### config.mk
export PLATFORM = ihp-sg13g2
export DESIGN_NAME = param_demux_router
export DESIGN_NICKNAME = d
export VERILOG_FILES = /design/src/rtl/param_demux_router.sv
export SDC_FILE = /design/constraint.sdc
export NUM_CORES = 1
export LEC_CHECK = 0
export BUFFER_PORTS_ARGS = -buffer_cell sg13g2_buf_2
export CAP_MARGIN = 0
export CORE_MARGIN = 22
export CORE_UTILIZATION = 42
export CTS_CLUSTER_SIZE = 6
export DETAILED_ROUTE_END_ITERATION = 12
export HOLD_SLACK_MARGIN = 0.12
export PLACE_DENSITY = 0.8
export SYNTH_ARGS = -nofsm -noshare
export SYNTH_HDL_FRONTEND = slang
export SYNTH_SLANG_ARGS = --single-unit
### constraint.sdc
create_clock -name clk -period 1.4 [get_ports clk]
set_input_delay 0.28 -clock clk [delete_from_list [all_inputs] [get_ports clk]]
set_output_delay 0.28 -clock clk [all_outputs]
set_load 0.005 [all_outputs]
### src/rtl/param_demux_router.sv
// param_demux_router: registered 1-to-N_CH demultiplexer with valid/ready
// handshakes on the input and on every output lane. Supports explicit select
// and round-robin modes. Beats whose select is out of range are dropped.
// Optional build macro PARAM_DEMUX_CNT_EN adds saturating per-channel beat
// counters and a drop counter.
module param_demux_router #(
    parameter int DATA_W = 8,
    parameter int N_CH   = 8,
    localparam int SEL_W = $clog2(N_CH)
) (
    input  logic                     clk,
    input  logic                     rst_n,
    input  logic                     mode,
    input  logic                     in_valid,
    output logic                     in_ready,
    input  logic [DATA_W-1:0]        in_data,
    input  logic [SEL_W-1:0]         in_sel,
    output logic [N_CH-1:0]          out_valid,
    input  logic [N_CH-1:0]          out_ready,
    output logic [N_CH*DATA_W-1:0]   out_data,
    output logic                     drop_pulse,
    output logic [SEL_W-1:0]         rr_ptr
`ifdef PARAM_DEMUX_CNT_EN
    ,
    input  logic [SEL_W-1:0]         cnt_sel,
    output logic [15:0]              cnt_out,
    output logic [15:0]              drop_cnt
`endif
);

    // N_CH is widened by one bit so the range compare also works for N_CH == 2**SEL_W.
    localparam logic [SEL_W:0]   N_CH_L = (SEL_W+1)'(N_CH);
    localparam logic [SEL_W-1:0] LAST_L = SEL_W'(N_CH - 1);

    logic                    hold_v_r;
    logic [SEL_W-1:0]        hold_sel_r;
    logic [DATA_W-1:0]       hold_data_r;
    logic [SEL_W-1:0]        rr_ptr_r;
    logic                    drop_r;

    logic                    sel_ready_s;
    logic                    drain_s;
    logic                    accept_s;
    logic [SEL_W-1:0]        eff_s;
    logic                    in_range_s;
    logic [N_CH-1:0]         lane_hit_s;
    logic [N_CH*DATA_W-1:0]  lane_data_s;

    // Ready of the lane currently addressed by the holding register; other lanes are ignored.
    always_comb begin
        sel_ready_s = 1'b0;
        for (int k = 0; k < N_CH; k++) begin
            sel_ready_s = sel_ready_s | ((hold_sel_r == SEL_W'(k)) & out_ready[k]);
        end
    end

    // Handshake and effective select; the mode input only matters on an accepted beat.
    always_comb begin
        drain_s    = hold_v_r & sel_ready_s;
        in_ready   = ~hold_v_r | sel_ready_s;
        accept_s   = in_valid & in_ready;
        eff_s      = mode ? rr_ptr_r : in_sel;
        in_range_s = ({1'b0, eff_s} < N_CH_L);
    end

    // Decode the holding register onto its lane; all other lanes stay zero.
    always_comb begin
        lane_hit_s  = {N_CH{1'b0}};
        lane_data_s = {(N_CH*DATA_W){1'b0}};
        for (int k = 0; k < N_CH; k++) begin
            lane_hit_s[k] = hold_v_r & (hold_sel_r == SEL_W'(k));
            lane_data_s[k*DATA_W +: DATA_W] = lane_hit_s[k] ? hold_data_r : {DATA_W{1'b0}};
        end
    end

    assign out_valid  = lane_hit_s;
    assign out_data   = lane_data_s;
    assign drop_pulse = drop_r;
    assign rr_ptr     = rr_ptr_r;

    // Holding register, drop flag and round-robin pointer.
    always_ff @(posedge clk or negedge rst_n) begin
        if (!rst_n) begin
            hold_v_r    <= 1'b0;
            hold_sel_r  <= {SEL_W{1'b0}};
            hold_data_r <= {DATA_W{1'b0}};
            rr_ptr_r    <= {SEL_W{1'b0}};
            drop_r      <= 1'b0;
        end else begin
            drop_r <= accept_s & ~in_range_s;
            // A dropped beat only gets accepted when the register is empty or draining.
            if (accept_s && in_range_s) begin
                hold_v_r    <= 1'b1;
                hold_sel_r  <= eff_s;
                hold_data_r <= in_data;
            end else if (drain_s) begin
                hold_v_r <= 1'b0;
            end else begin
                hold_v_r <= hold_v_r;
            end
            // Wrap at N_CH-1 so non-power-of-2 channel counts never point out of range.
            if (accept_s && mode) begin
                rr_ptr_r <= (rr_ptr_r == LAST_L) ? {SEL_W{1'b0}} : rr_ptr_r + SEL_W'(1);
            end else begin
                rr_ptr_r <= rr_ptr_r;
            end
        end
    end

`ifdef PARAM_DEMUX_CNT_EN
    logic [15:0] cnt_r [N_CH];
    logic [15:0] drop_cnt_r;
    logic [15:0] cnt_out_s;

    // Saturating per-channel drain counters and drop counter.
    always_ff @(posedge clk or negedge rst_n) begin
        if (!rst_n) begin
            for (int k = 0; k < N_CH; k++) begin
                cnt_r[k] <= 16'h0000;
            end
            drop_cnt_r <= 16'h0000;
        end else begin
            for (int k = 0; k < N_CH; k++) begin
                if (drain_s && (hold_sel_r == SEL_W'(k)) && (cnt_r[k] != 16'hFFFF)) begin
                    cnt_r[k] <= cnt_r[k] + 16'd1;
                end else begin
                    cnt_r[k] <= cnt_r[k];
                end
            end
            if (drop_r && (drop_cnt_r != 16'hFFFF)) begin
                drop_cnt_r <= drop_cnt_r + 16'd1;
            end else begin
                drop_cnt_r <= drop_cnt_r;
            end
        end
    end

    // Counter readback; a select beyond the last channel reads as zero.
    always_comb begin
        cnt_out_s = 16'h0000;
        for (int k = 0; k < N_CH; k++) begin
            cnt_out_s = cnt_out_s | ((cnt_sel == SEL_W'(k)) ? cnt_r[k] : 16'h0000);
        end
    end

    assign cnt_out  = cnt_out_s;
    assign drop_cnt = drop_cnt_r;
`endif

endmodule

After elaboration in Yosys (flattened, before gate mapping)
Cells that the tools add are included.
{"block": "op_classes", "reduce_logical": 3, "eq_ne": 8, "add_sub_neg": 1, "bitwise_logic": 27, "muxes": 12}
{"cell": "2-to-1 mux 8 bit", "n": 8}
{"cell": "bitwise AND 1 bit", "n": 18}
{"cell": "equality test 3 bit (second input constant)", "n": 5}
{"cell": "bitwise OR 1 bit", "n": 8}
{"cell": "equality test 3 x 2 -> 1 bit (second input constant)", "n": 2}
{"cell": "2-to-1 mux 3 bit", "n": 2}
{"cell": "adder 3 x 1 -> 3 bit (second input constant)", "n": 1}
{"cell": "equality test 3 x 1 -> 1 bit (second input constant)", "n": 1}
{"cell": "zero test 3 bit", "n": 1}
{"cell": "2-to-1 mux 1 bit", "n": 2}
{"cell": "nonzero test 2 bit", "n": 1}
{"cell": "logical AND 1 bit", "n": 1}
{"cell": "inverter 1 bit", "n": 1}
{"block": "word_totals", "regBits": 15, "elab_cells": 55, "out_inout_bits": 77}

Logic depth before layout (Yosys ltp)
Gate-level depths: netlist of the first run.
{"block": "logic_depth", "ltp_word": 12, "ltp_mapped": 7}

Least setup slack after synthesis of the first run
Ideal clock, no wire load.
{"block": "synth_timing", "kind": "register to register", "startpoint": "reg hold_sel_r[1]", "endpoint": "reg hold_data_r[1]", "stages_incl_launch_ff": 8, "setup_slack_ns": 0.246, "n_path_buf": 2, "synth_period_minus_slack_ns": 1.154, "setup_time_ns": 0.119, "t_required_ns": 1.281, "arrival_ns": 1.035, "path_cell_list": "dfrbpq_1 > buf_16 > nor2b_2 > a221oi_1 > o21ai_1 > nand2_2 > buf_8 > mux2_1"}
{"block": "synth_between", "elab_chain_cells": 11, "word_cells_on_any_way": 25, "classes_between": "eq/ne (7); bitwise (17); reduce/logical (1)"}
{"item": "start: declaration", "line_no": "36", "rtl": "logic [SEL_W-1:0] hold_sel_r;"}
{"item": "start signal: assignment", "line_no": "85", "rtl": "hold_sel_r <= {SEL_W{1'b0}};"}
{"item": "start signal: assignment", "line_no": "94", "rtl": "hold_sel_r <= eff_s;"}
{"item": "equality test 3 x 1 -> 1 bit / zero test 3 bit (equally long branches)", "line_no": "53", "rtl": "sel_ready_s = sel_ready_s | ((hold_sel_r == SEL_W'(k)) & out_ready[k]);"}
{"item": "bitwise AND 1 bit", "line_no": "53"}
{"item": "bitwise OR 1 bit (6 in a row)", "line_no": "53"}
{"item": "bitwise OR 1 bit *", "line_no": "53"}
{"item": "bitwise OR 1 bit *", "line_no": "60", "rtl": "in_ready = ~hold_v_r | sel_ready_s;"}
{"item": "via in_ready", "line_no": "15", "rtl": "output logic in_ready,"}
{"item": "bitwise AND 1 bit *", "line_no": "61", "rtl": "accept_s = in_valid & in_ready;"}
{"item": "end signal: assignment", "line_no": "86", "rtl": "hold_data_r <= {DATA_W{1'b0}};"}
{"item": "end signal: assignment", "line_no": "95", "rtl": "hold_data_r <= in_data;"}
{"item": "end: declaration", "line_no": "37", "rtl": "logic [DATA_W-1:0] hold_data_r;"}
The timed path passes the listed nets; every way through them passes the cells marked *.
A chain may end at the register's enable or synchronous reset.

Worst setup path in the final report of the first run
{"block": "layout_timing", "startpoint": "reg hold_sel_r[1]", "endpoint": "out out_data[41]"}
{"block": "layout_between", "elab_chain_cells": 3}
{"item": "equality test 3 bit", "line_no": "71", "rtl": "lane_hit_s[k] = hold_v_r & (hold_sel_r == SEL_W'(k));"}
{"item": "bitwise AND 1 bit", "line_no": "71"}
{"item": "2-to-1 mux 8 bit", "line_no": "72", "rtl": "lane_data_s[k*DATA_W +: DATA_W] = lane_hit_s[k] ? hold_data_r : {DATA_W{1'b0}};"}
{"item": "end: declaration", "line_no": "20", "rtl": "output logic [N_CH*DATA_W-1:0] out_data,"}
No other way between the ends.

==> run metrics, run 1 <==
CP required=1.12 ns; Max Cap Viol=0; Syn Area/Cell=15.4 sq um; Hold Vio Cnt, Final=0; total track usage=6.91%; Netlist cell types=21; port buffer count=98; DP HPWL=5.66 mm; PD cells=864 mW/mm^2; register bit total from synthesis=15; initial cell density of the core=43.2%; Setup Skew=0.00255 ns; setup violators final=0; I/O pin count=100; # rows=18; area of the multi-input gates=0.00121 sq mm; initial antenna violation count=0; Register Area=738 sq um; clk root buf=buf_2; status=complete, no violations; CTS Buf Count=5; drt wl/cell=25.9 microns; largest net degree at the start of global routing=9; sequential area share after synthesis=36.2%; CP arrival=1.07 ns; fmax=740 MHz; actual slew at the worst max-slew pin=0.228 ns; ant diodes=0; P_int=1.79 mW; min-delay src=in_data[6]; synthesis-to-finish area growth=53.8%; routability cong.=0.609; first-pass GRT wire length=9.40 mm; Post-CTS Hold Fix Bufs=0; worst min path class=input port to flip-flop; fin. max-slew vios=0; max-fanout violation count=0; peak supply drop=18.8 mV; Worst Hold Path EP=hold_data_r[6]$_DFFE_PN0P_; grt ovf=0; clock sinks=15; Reg clk slew, reported paths=0.05 ns; Remaining DRCs=0; Net count, final=281; FF-to-FF path depth=8; total power=2.70 mW; Syn Inst Count=132; max_slew headroom=90.9%; DR vias=1244; die area=0.0129 sq mm; WHS Path Cells=2; R2R setup slack=0.16 ns; routed wire length=6.66 mm; Layout Utilization=66.5%; Core ar.=0.00470 sq mm; worst reg2reg startpoint=hold_sel_r[0]$_DFFE_PN0P_; type of the worst setup path=flip-flop to primary output; Max H-tree Level=2; Die Y=114 microns; Lkg Pwr=114 nW; Iter 0 DRT Violations=70; Final period util=96.5%; critical path fanouts, max=8; Synthesis Warnings=1; Clk Latency, worst-skew pair=0.17 ns; Fillers=285; remaining antenna violation count after routing=0; clock share of power=5.9%; Net Sw Frac=33.6%; reg-to-reg endpoint=rr_ptr[2]$_DFFE_PN0P_; Netlist Area Pre-Place=0.00203 sq mm; Psw=0.908 mW; sequential share of power=37.8%; CP endpoint kind=primary output; setup TNS=0 ns; Die X=114 microns; layout cell share with drive strength beyond 1=47.5%; CP startpoint kind=flip-flop; Comb pwr share=56.3%; Period minus WS final=1.35 ns; CP Launch Point=hold_sel_r[1]$_DFFE_PN0P_; vias in the first global route=1305; DRT Pass-1 Iters=4; Via density=4.84; CTS tree=built; Synth Net Count=155; Max clock buf depth=2; tapcell count=0
[sequential cells by signal, indices dropped and copies added, names as in the netlist]
| signal | cells |
|---|---|
| rr_ptr | 3 |
| hold_data_r | 8 |
| hold_v_r | 1 |
| hold_sel_r | 3 |
[critical path: stages, from the launching register on]
cell and delay [ns]:
dfrbpq_2 0.23, buf_1 0.11, nand2b_1 0.12, nor2_1 0.11, buf_2 0.15, and2_1 0.10, buf_2 0.09
[power by group through the flow]
stage | combinational, mW | sequential [mW] | clock [mW]
2_1_floorplan | 0.800 | 1.04 | 0
3_5_place_dp | 1.42 | 1.02 | 0
3_3_place_gp | 1.40 | 1.01 | 0
6_report | 1.52 | 1.02 | 0.159
5_1_grt | 1.65 | 1.06 | 0.177
4_1_cts | 1.45 | 1.02 | 0.164
[Yosys cell counts (all sizes together)]
library cell,count,area (sq um)
tielo,1,7.26
nand2b,6,54.4
nor2b,3,30.8
mux4,1,38.1
nor3,1,9.07
and2,66,599
xnor2,3,43.5
o21ai,1,9.07
buf,4,99.8
dfrbpq,15,735
nor2,7,54.4
a221oi,2,29.0
nand2,5,39.9
nand4,1,10.9
nand3,2,18.1
mux2,14,254
[worst max-delay path by stage]
stage / depth (start not counted) / slack (ns) / end
6_report: 6 / 0.05 / out_data[41]
5_1_grt: 6 / -0.02 / out_data[47]
4_1_cts: 6 / 0.007 / out_data[23]
3_5_place_dp: 7 / 0.12 / rr_ptr[2]$_DFFE_PN0P_
3_3_place_gp: 6 / 0.18 / in_ready
2_1_floorplan: 7 / 0.25 / hold_data_r[1]$_DFFE_PN0P_
[stage by stage]
step	setup slack [ns]	std cells	hold WS [ns]	cell area, sq um
finish	0.0491	257	0.297	3130
global route	-0.0192	257	0.284	3130
CTS	0.00655	254	0.292	3070
detailed placement	0.122	248	0.287	2990
floorplan	0.246	132	0.278	2030
global placement	0.182	248	0.289	2990
[kinds of logic (layout without fill, tap and decap cells)]
logic type	after synthesis	count (layout)	share of synthesized area (%)
simple gates	91	91	40.2
mux	15	15	14.4
flops	15	15	36.2
buf+inv	4	129	4.91
compound gates	3	3	1.88
xor+xnor	3	3	2.14
other cells	1	1	0.357
[routing by layer]
layer	share of wire, %	track usage, %	wire length [microns]
Metal3	50	11.1	3310
Metal4	0.39	0	26
Metal2	50	17.4	3320
Metal5	0	0	0
[final cells by class]
class / count / share of cell area (%)
clock buffer: 5 / 1.45
clock inverter: 1 / 0.174
multi-input combinational: 112 / 38.7
sequential: 15 / 23.6
tie: 1 / 0.232
timing repair buffer: 123 / 35.8
[what timing repair did]
action	CTS	global route
endpoints found under the hold margin	0	0
setup buffers	0	3
gates resized for setup	5	11
endpoints found under the setup margin	14	51
pin swaps	1	1
[layout by cell type (no fill, tap or decap), types with 2 or more instances in the layout]
cell | Yosys | layout
a221oi_1 | 2 | 2
and2_1 | 66 | 66
buf_1 | 1 | 15
buf_2 | 0 | 109
buf_4 | 0 | 3
dfrbpq_1 | 15 | 13
dfrbpq_2 | 0 | 2
mux2_1 | 14 | 14
nand2_1 | 4 | 3
nand2_2 | 1 | 2
nand2b_1 | 6 | 5
nand3_1 | 2 | 2
nor2_1 | 6 | 5
nor2_2 | 1 | 2
nor2b_1 | 2 | 2
xnor2_1 | 3 | 3
(Power assumes the default switching activity.)
==> inputs of run 2 (changes only) <==
--- a/config.mk
+++ b/config.mk
@@ -5,14 +5,15 @@
 export SDC_FILE = /design/constraint.sdc
 export NUM_CORES = 1
 export LEC_CHECK = 0
+export ABC_AREA = 1
 export BUFFER_PORTS_ARGS = -buffer_cell sg13g2_buf_2
 export CAP_MARGIN = 0
 export CORE_MARGIN = 22
-export CORE_UTILIZATION = 42
+export CORE_UTILIZATION = 43
 export CTS_CLUSTER_SIZE = 6
 export DETAILED_ROUTE_END_ITERATION = 12
 export HOLD_SLACK_MARGIN = 0.12
-export PLACE_DENSITY = 0.8
+export PLACE_DENSITY_LB_ADDON = 0.15
 export SYNTH_ARGS = -nofsm -noshare
 export SYNTH_HDL_FRONTEND = slang
 export SYNTH_SLANG_ARGS = --single-unit
==> run 2 against run 1 <==
Worst hold slack got worse by 0.025 ns; critical path type unchanged; critical endpoint is now out_data[39]; cell area is 1.2% lower; clock power up 47%; clock-buffer cell count did not move; largest cell class unchanged; total power decreased by 12%; sequential power down 6%; final cell count up 16%; clock skew about the same; wire length increased by 0.77%; synthesized cell count is 40% higher; largest power group unchanged.
==> run metrics, run 2 <==
placed insts=292; actual slew at the worst max-slew pin=0.213 ns; CP arrival=1.02 ns; CP startpoint kind=flip-flop; Hold Slack=0.272 ns; Layout Utilization=65.2%; crit-path most repeated cell=buf_2; clk root buf=buf_4; Synth area leaders=dfrbpq_1 (35%), nor2_1 (26%), nand3_1 (6.0%); Iter 0 DRT Violations=51; critical-path cell list=buf_2, nand3_1, buf_1, nor2_1, buf_2; Netlist cell types=21; synthesis-to-finish area growth=46.9%; routed wire length=6.71 mm; fmax=771 MHz; status=complete, no violations; Synthesis Warnings=1; ant diodes=0; initial antenna violation count=0; synth cell count leaders=nor2_1 (76), inv_1 (23), nand2_1 (16), dfrbpq_1 (15), nand3_1 (14); count leader, synth=nor2_1; CP required=1.12 ns; CTS tree=built; max reg flops=8; Netlist Area Pre-Place=0.00210 sq mm; Max H-tree Level=2; Reg clk slew, reported paths=0.04 ns; Via density=4.85; Final period util=92.6%; register bit total from synthesis=15; Clk Latency, worst-skew pair=0.18 ns; total power=2.37 mW; Remaining DRCs=0; grt ovf=0; top_reg_cell synth=dfrbpq_1; # rows=18; RSZ-0062 raised after global routing=true; Die Y=114 microns; routability cong.=0.592; setup violators final=0; fin. max-slew vios=0; Syn Inst Count=185; port buffer count=98; CTS Buf Count=5; CP endpoint kind=primary output; Worst path slowest cell=dfrbpq_1; CP peak stage delay=0.23 ns; post-CTS setup buffers=0; max-fanout violation count=0; critical path fanouts, max=8; Hold Vio Cnt, Final=0; largest net degree at the start of global routing=9; peak supply drop=10.2 mV; Post-CTS Hold Fix Bufs=0; layout cell share with drive strength beyond 1=39.9%; Period minus WS final=1.30 ns; first-pass GRT wire length=10.0 mm; DR vias=1446; most common cell after layout, fill and taps aside=buf_2; vias in the first global route=1441; DRT Pass-1 Iters=4; die area=0.0130 sq mm; max_slew headroom=91.5%; most frequent cells in the layout=buf_2 (100), nor2_1 (74), inv_1 (19); Lkg Pwr=118 nW; Setup Skew=0.00224 ns; clock sinks=15; PD cells=766 mW/mm^2; initial cell density of the core=44.4%; post-route insts no fill=298; Synth Net Count=208; total track usage=7.27%; drt wl/cell=22.5 microns; Max Cap Viol=0; Max clock buf depth=2; Die X=114 microns; Syn Area/Cell=11.4 sq um; sequential area share after synthesis=34.9%; DP HPWL=5.90 mm; largest area contributor in the netlist=dfrbpq_1; remaining antenna violation count after routing=0; worst min path class=input port to flip-flop; Core ar.=0.00474 sq mm; Synth top area share=34.9%; tapcell count=0; Net count, final=322; Biggest register=hold_data_r; setup TNS=0 ns; type of the worst setup path=flip-flop to primary output; Gates resized, CTS repair=1; I/O pin count=100; Fillers=284
run 2: cell types whose count changed in the layout (fill, tap and decap cells not counted), sizes merged, moves of 2 or more:
cell / change
buf: -6
nor2b: -2
mux2: -14
o21ai: +4
nand2: +12
nand2b: -5
inv: +24
nand4: +5
nand3: +12
xnor2: -2
and2: -65
nor2: +71
a221oi: -2
a21oi: +10
run 2: path summary, 6_finish.rpt:
check,from,end,slack [ns],cells past startpoint
max,hold_sel_r[2]$_DFFE_PN0P_,out_data[39],0.10,5
min,in_data[4],hold_data_r[4]$_DFFE_PN0P_,0.27,3
max reg2reg,hold_sel_r[2]$_DFFE_PN0P_,hold_data_r[1]$_DFFE_PN0P_,0.22,9
min reg2reg,hold_data_r[7]$_DFFE_PN0P_,hold_data_r[7]$_DFFE_PN0P_,0.29,2
max in group asynchronous,rst_n,hold_sel_r[2]$_DFFE_PN0P_,0.77,2
min in group asynchronous,rst_n,hold_data_r[5]$_DFFE_PN0P_,0.34,1
run 2: routing by layer:
| metal | part of all wire (%) | global-route usage (%) | wire, microns |
|---|---|---|---|
| Metal5 | 0 | 0 | 0 |
| Metal4 | 0.40 | 0 | 27 |
| Metal2 | 49 | 17.5 | 3260 |
| Metal3 | 51 | 12.2 | 3420 |
run 2: worst max-delay path, delay by kind of cell, from the launching register on:
kind                   cells  cell delay, ns
buffers and inverters      3            0.39
DFF                        1            0.23
and+or+nand+nor            2            0.20
run 2: per-stage QoR:
| step | cell area [sq um] | setup WS (ns) |
|---|---|---|
| 4_1_cts | 3060 | 0.0147 |
| 3_3_place_gp | 2980 | 0.205 |
| 6_report | 3090 | 0.103 |
| 5_1_grt | 3090 | -0.00201 |
| 2_1_floorplan | 2100 | 0.364 |
| 3_5_place_dp | 2980 | 0.190 |
run 2: cell type report:
| class | count | area [sq um] | area share, % |
|---|---|---|---|
| clock buffer | 5 | 72.6 | 2.35 |
| inverter | 24 | 142 | 4.58 |
| tie | 1 | 7.26 | 0.235 |
| multi-input combinational | 135 | 1090 | 35.4 |
| timing repair buffer | 117 | 1030 | 33.4 |
| clock inverter | 1 | 5.44 | 0.176 |
| sequential | 15 | 738 | 23.9 |
run 2: kinds of logic after synthesis:
logic type,Yosys count,share of synthesized area [%]
simple gates,119,44.2
flops,15,34.9
other cells,1,0.345
xor+xnor,1,0.690
compound gates,15,6.47
buf+inv,34,13.4
run 2: power by group:
part | internal, mW | switching [mW]
Clock | 0.133 | 0.100
Combinational | 0.476 | 0.704
Sequential | 0.858 | 0.0976
Total | 1.47 | 0.902
==> inputs of run 3 (changes only) <==
--- a/config.mk
+++ b/config.mk
@@ -8,7 +8,6 @@
 export ABC_AREA = 1
 export BUFFER_PORTS_ARGS = -buffer_cell sg13g2_buf_2
 export CAP_MARGIN = 0
-export CORE_MARGIN = 22
 export CORE_UTILIZATION = 43
 export CTS_CLUSTER_SIZE = 6
 export DETAILED_ROUTE_END_ITERATION = 12
==> run 3 against run 2 <==
Register-to-register slack got worse by 0.02 ns; clock power is 2% lower; non-clock buffer count increased by 3; sequential power shrank 0.5%; worst setup slack better by 0.0032 ns; final cell count up 1.0%; critical endpoint is now out_data[43]; largest power group unchanged.
==> run metrics, run 3 (same netlist as run 2, synthesis figures left out) <==
Metal2 GRT Util=19.0%; tapcell count=0; Metal3 wire len=3.02 mm; Top Usage Layer GRT=Metal2; Reg clk slew, reported paths=0.04 ns; first-pass GRT wire length=9.45 mm; routability cong.=0.512; Die X=105 microns; clk root buf=buf_4; drt wl/cell=21.2 microns; type of the worst setup path=flip-flop to primary output; DP HPWL=5.36 mm; clock sinks=15; Worst path depth=7; remaining antenna violation count after routing=0; vias in the first global route=1424; WHS Path Cells=3; CP startpoint kind=flip-flop; Via density=4.81; FF-to-FF path depth=10; most common cell after layout, fill and taps aside=buf_2; grt Metal4 use=0%; Metal4 wire length=13 microns; routed wire length=6.40 mm; min-delay src=in_data[6]; Biggest register=hold_data_r; Max clock buf depth=2; layout cell share with drive strength beyond 1=39.2%; area of the multi-input gates=0.00109 sq mm; actual slew at the worst max-slew pin=0.234 ns; max reg flops=8; Setup Skew=0.00387 ns; most frequent cells in the layout=buf_2 (101), nor2_1 (74), inv_1 (21); PD cells=766 mW/mm^2; reg-to-reg endpoint=hold_data_r[0]$_DFFE_PN0P_; Hold Vio Cnt, Final=0; CP endpoint kind=primary output; largest net degree at the start of global routing=9; fmax=773 MHz; final instance area=0.00311 sq mm; Register Area=738 sq um; DR vias=1448; CP required=1.12 ns; R2R setup slack=0.20 ns; Net count, final=325; die area=0.0110 sq mm; ant diodes=0; peak supply drop=9.86 mV; DRT Pass-1 Iters=4; grt ovf=0; Core ar.=0.00474 sq mm; Max H-tree Level=2; WP buf/inv=4; max_slew headroom=90.7%; Die Y=105 microns; status=complete, no violations; Worst Hold Path EP=hold_data_r[6]$_DFFE_PN0P_; DP Area=0.00298 sq mm; fin. max-slew vios=0; critical path fanouts, max=8; Fillers=295; critical-path cell list=buf_4, buf_1, nand3_1, nor2_2, inv_2, nor2_1, buf_2; Final period util=92.4%; setup violators final=0; Remaining DRCs=0; largest delay contributor family on the critical path=buffers and inverters; CP peak stage delay=0.20 ns; grt Metal3 use=12.9%; post-route insts no fill=301; Max Cap Viol=0; placed insts=292; synthesis-to-finish area growth=47.9%; Period minus WS final=1.29 ns; max-fanout violation count=0; CTS Buf Count=5; CP arrival=1.01 ns; worst min path class=input port to flip-flop; Worst path slowest cell=dfrbpq_1; # rows=18; Iter 0 DRT Violations=38; wl on Metal2=3.36 mm; initial cell density of the core=44.4%; Clk Latency, worst-skew pair=0.18 ns; initial antenna violation count=0; I/O pin count=100; Lkg Pwr=114 nW; total track usage=7.81%; worst reg2reg startpoint=hold_sel_r[2]$_DFFE_PN0P_; CTS tree=built; port buffer count=98
-- run 3: cell types whose count changed in the layout (fill, tap and decap cells not counted) --
cell | before | now
inv_1 | 19 | 21
inv_2 | 6 | 4
buf_2 | 100 | 101
buf_4 | 5 | 6
nor3_2 | 1 | 0
buf_1 | 17 | 18
nor3_1 | 0 | 1
-- run 3: stage by stage --
| stage | setup slack [ns] | utilization (%) | total power, mW | hold slack [ns] | setup TNS (ns) |
|---|---|---|---|---|---|
| after floorplan | 0.364 | - | 1.63 | 0.293 | 0 |
| after CTS | 0.0121 | 65.0 | 2.37 | 0.278 | 0 |
| after global routing | -0.0170 | 65.7 | 2.58 | 0.275 | -0.0388 |
| final | 0.106 | 65.7 | 2.38 | 0.283 | 0 |
| after detailed placement | 0.0142 | 63.0 | 2.11 | 0.281 | 0 |
| after global placement | 0.0792 | 63.0 | 2.10 | 0.276 | 0 |
-- run 3: metal layers --
| metal | share of wire (%) | up-vias |
|---|---|---|
| Metal1 | - | 813 |
| Metal4 | 0.20 | 0 |
| Metal3 | 47 | 8 |
| Metal2 | 53 | 627 |
| Metal5 | 0 | - |
-- run 3: timing repair --
action / 4_1_cts / 5_1_grt
gates resized for setup: 1 / 10
setup endpoints to repair: 9 / 56
setup buffers: 2 / 1
pin swaps: 1 / 1
hold buffers: 0 / 0
-- run 3: how the worst max path moves through the flow --
stage / start / endpoint / slack, ns
floorplan: hold_sel_r[1]$_DFFE_PN0P_ / hold_data_r[2]$_DFFE_PN0P_ / 0.36
global placement: hold_sel_r[2]$_DFFE_PN0P_ / hold_data_r[0]$_DFFE_PN0P_ / 0.08
detailed placement: hold_sel_r[1]$_DFFE_PN0P_ / hold_data_r[0]$_DFFE_PN0P_ / 0.01
CTS: hold_sel_r[2]$_DFFE_PN0P_ / out_data[49] / 0.01
global route: hold_sel_r[2]$_DFFE_PN0P_ / out_data[46] / -0.02
finish: hold_sel_r[2]$_DFFE_PN0P_ / out_data[43] / 0.11
-- run 3: area by class of cell --
| class | instances | share of cell area, % |
|---|---|---|
| Clock inverter | 1 | 0.175 |
| Inverter | 24 | 4.43 |
| Clock buffer | 5 | 2.33 |
| Tie cell | 1 | 0.233 |
| Sequential cell | 15 | 23.7 |
| Multi-Input combinational cell | 135 | 34.9 |
| Timing Repair Buffer | 120 | 34.1 |
-- run 3: power by group --
group          internal (mW)  switching, mW
registers              0.857         0.0922
logic                  0.495          0.709
clock network          0.133         0.0953
total                   1.49          0.897
-- run 3: tightest hold or removal path: stages --
cell and delay, ns:
buf_2 0.06, nor2_1 0.06, a21oi_1 0.03
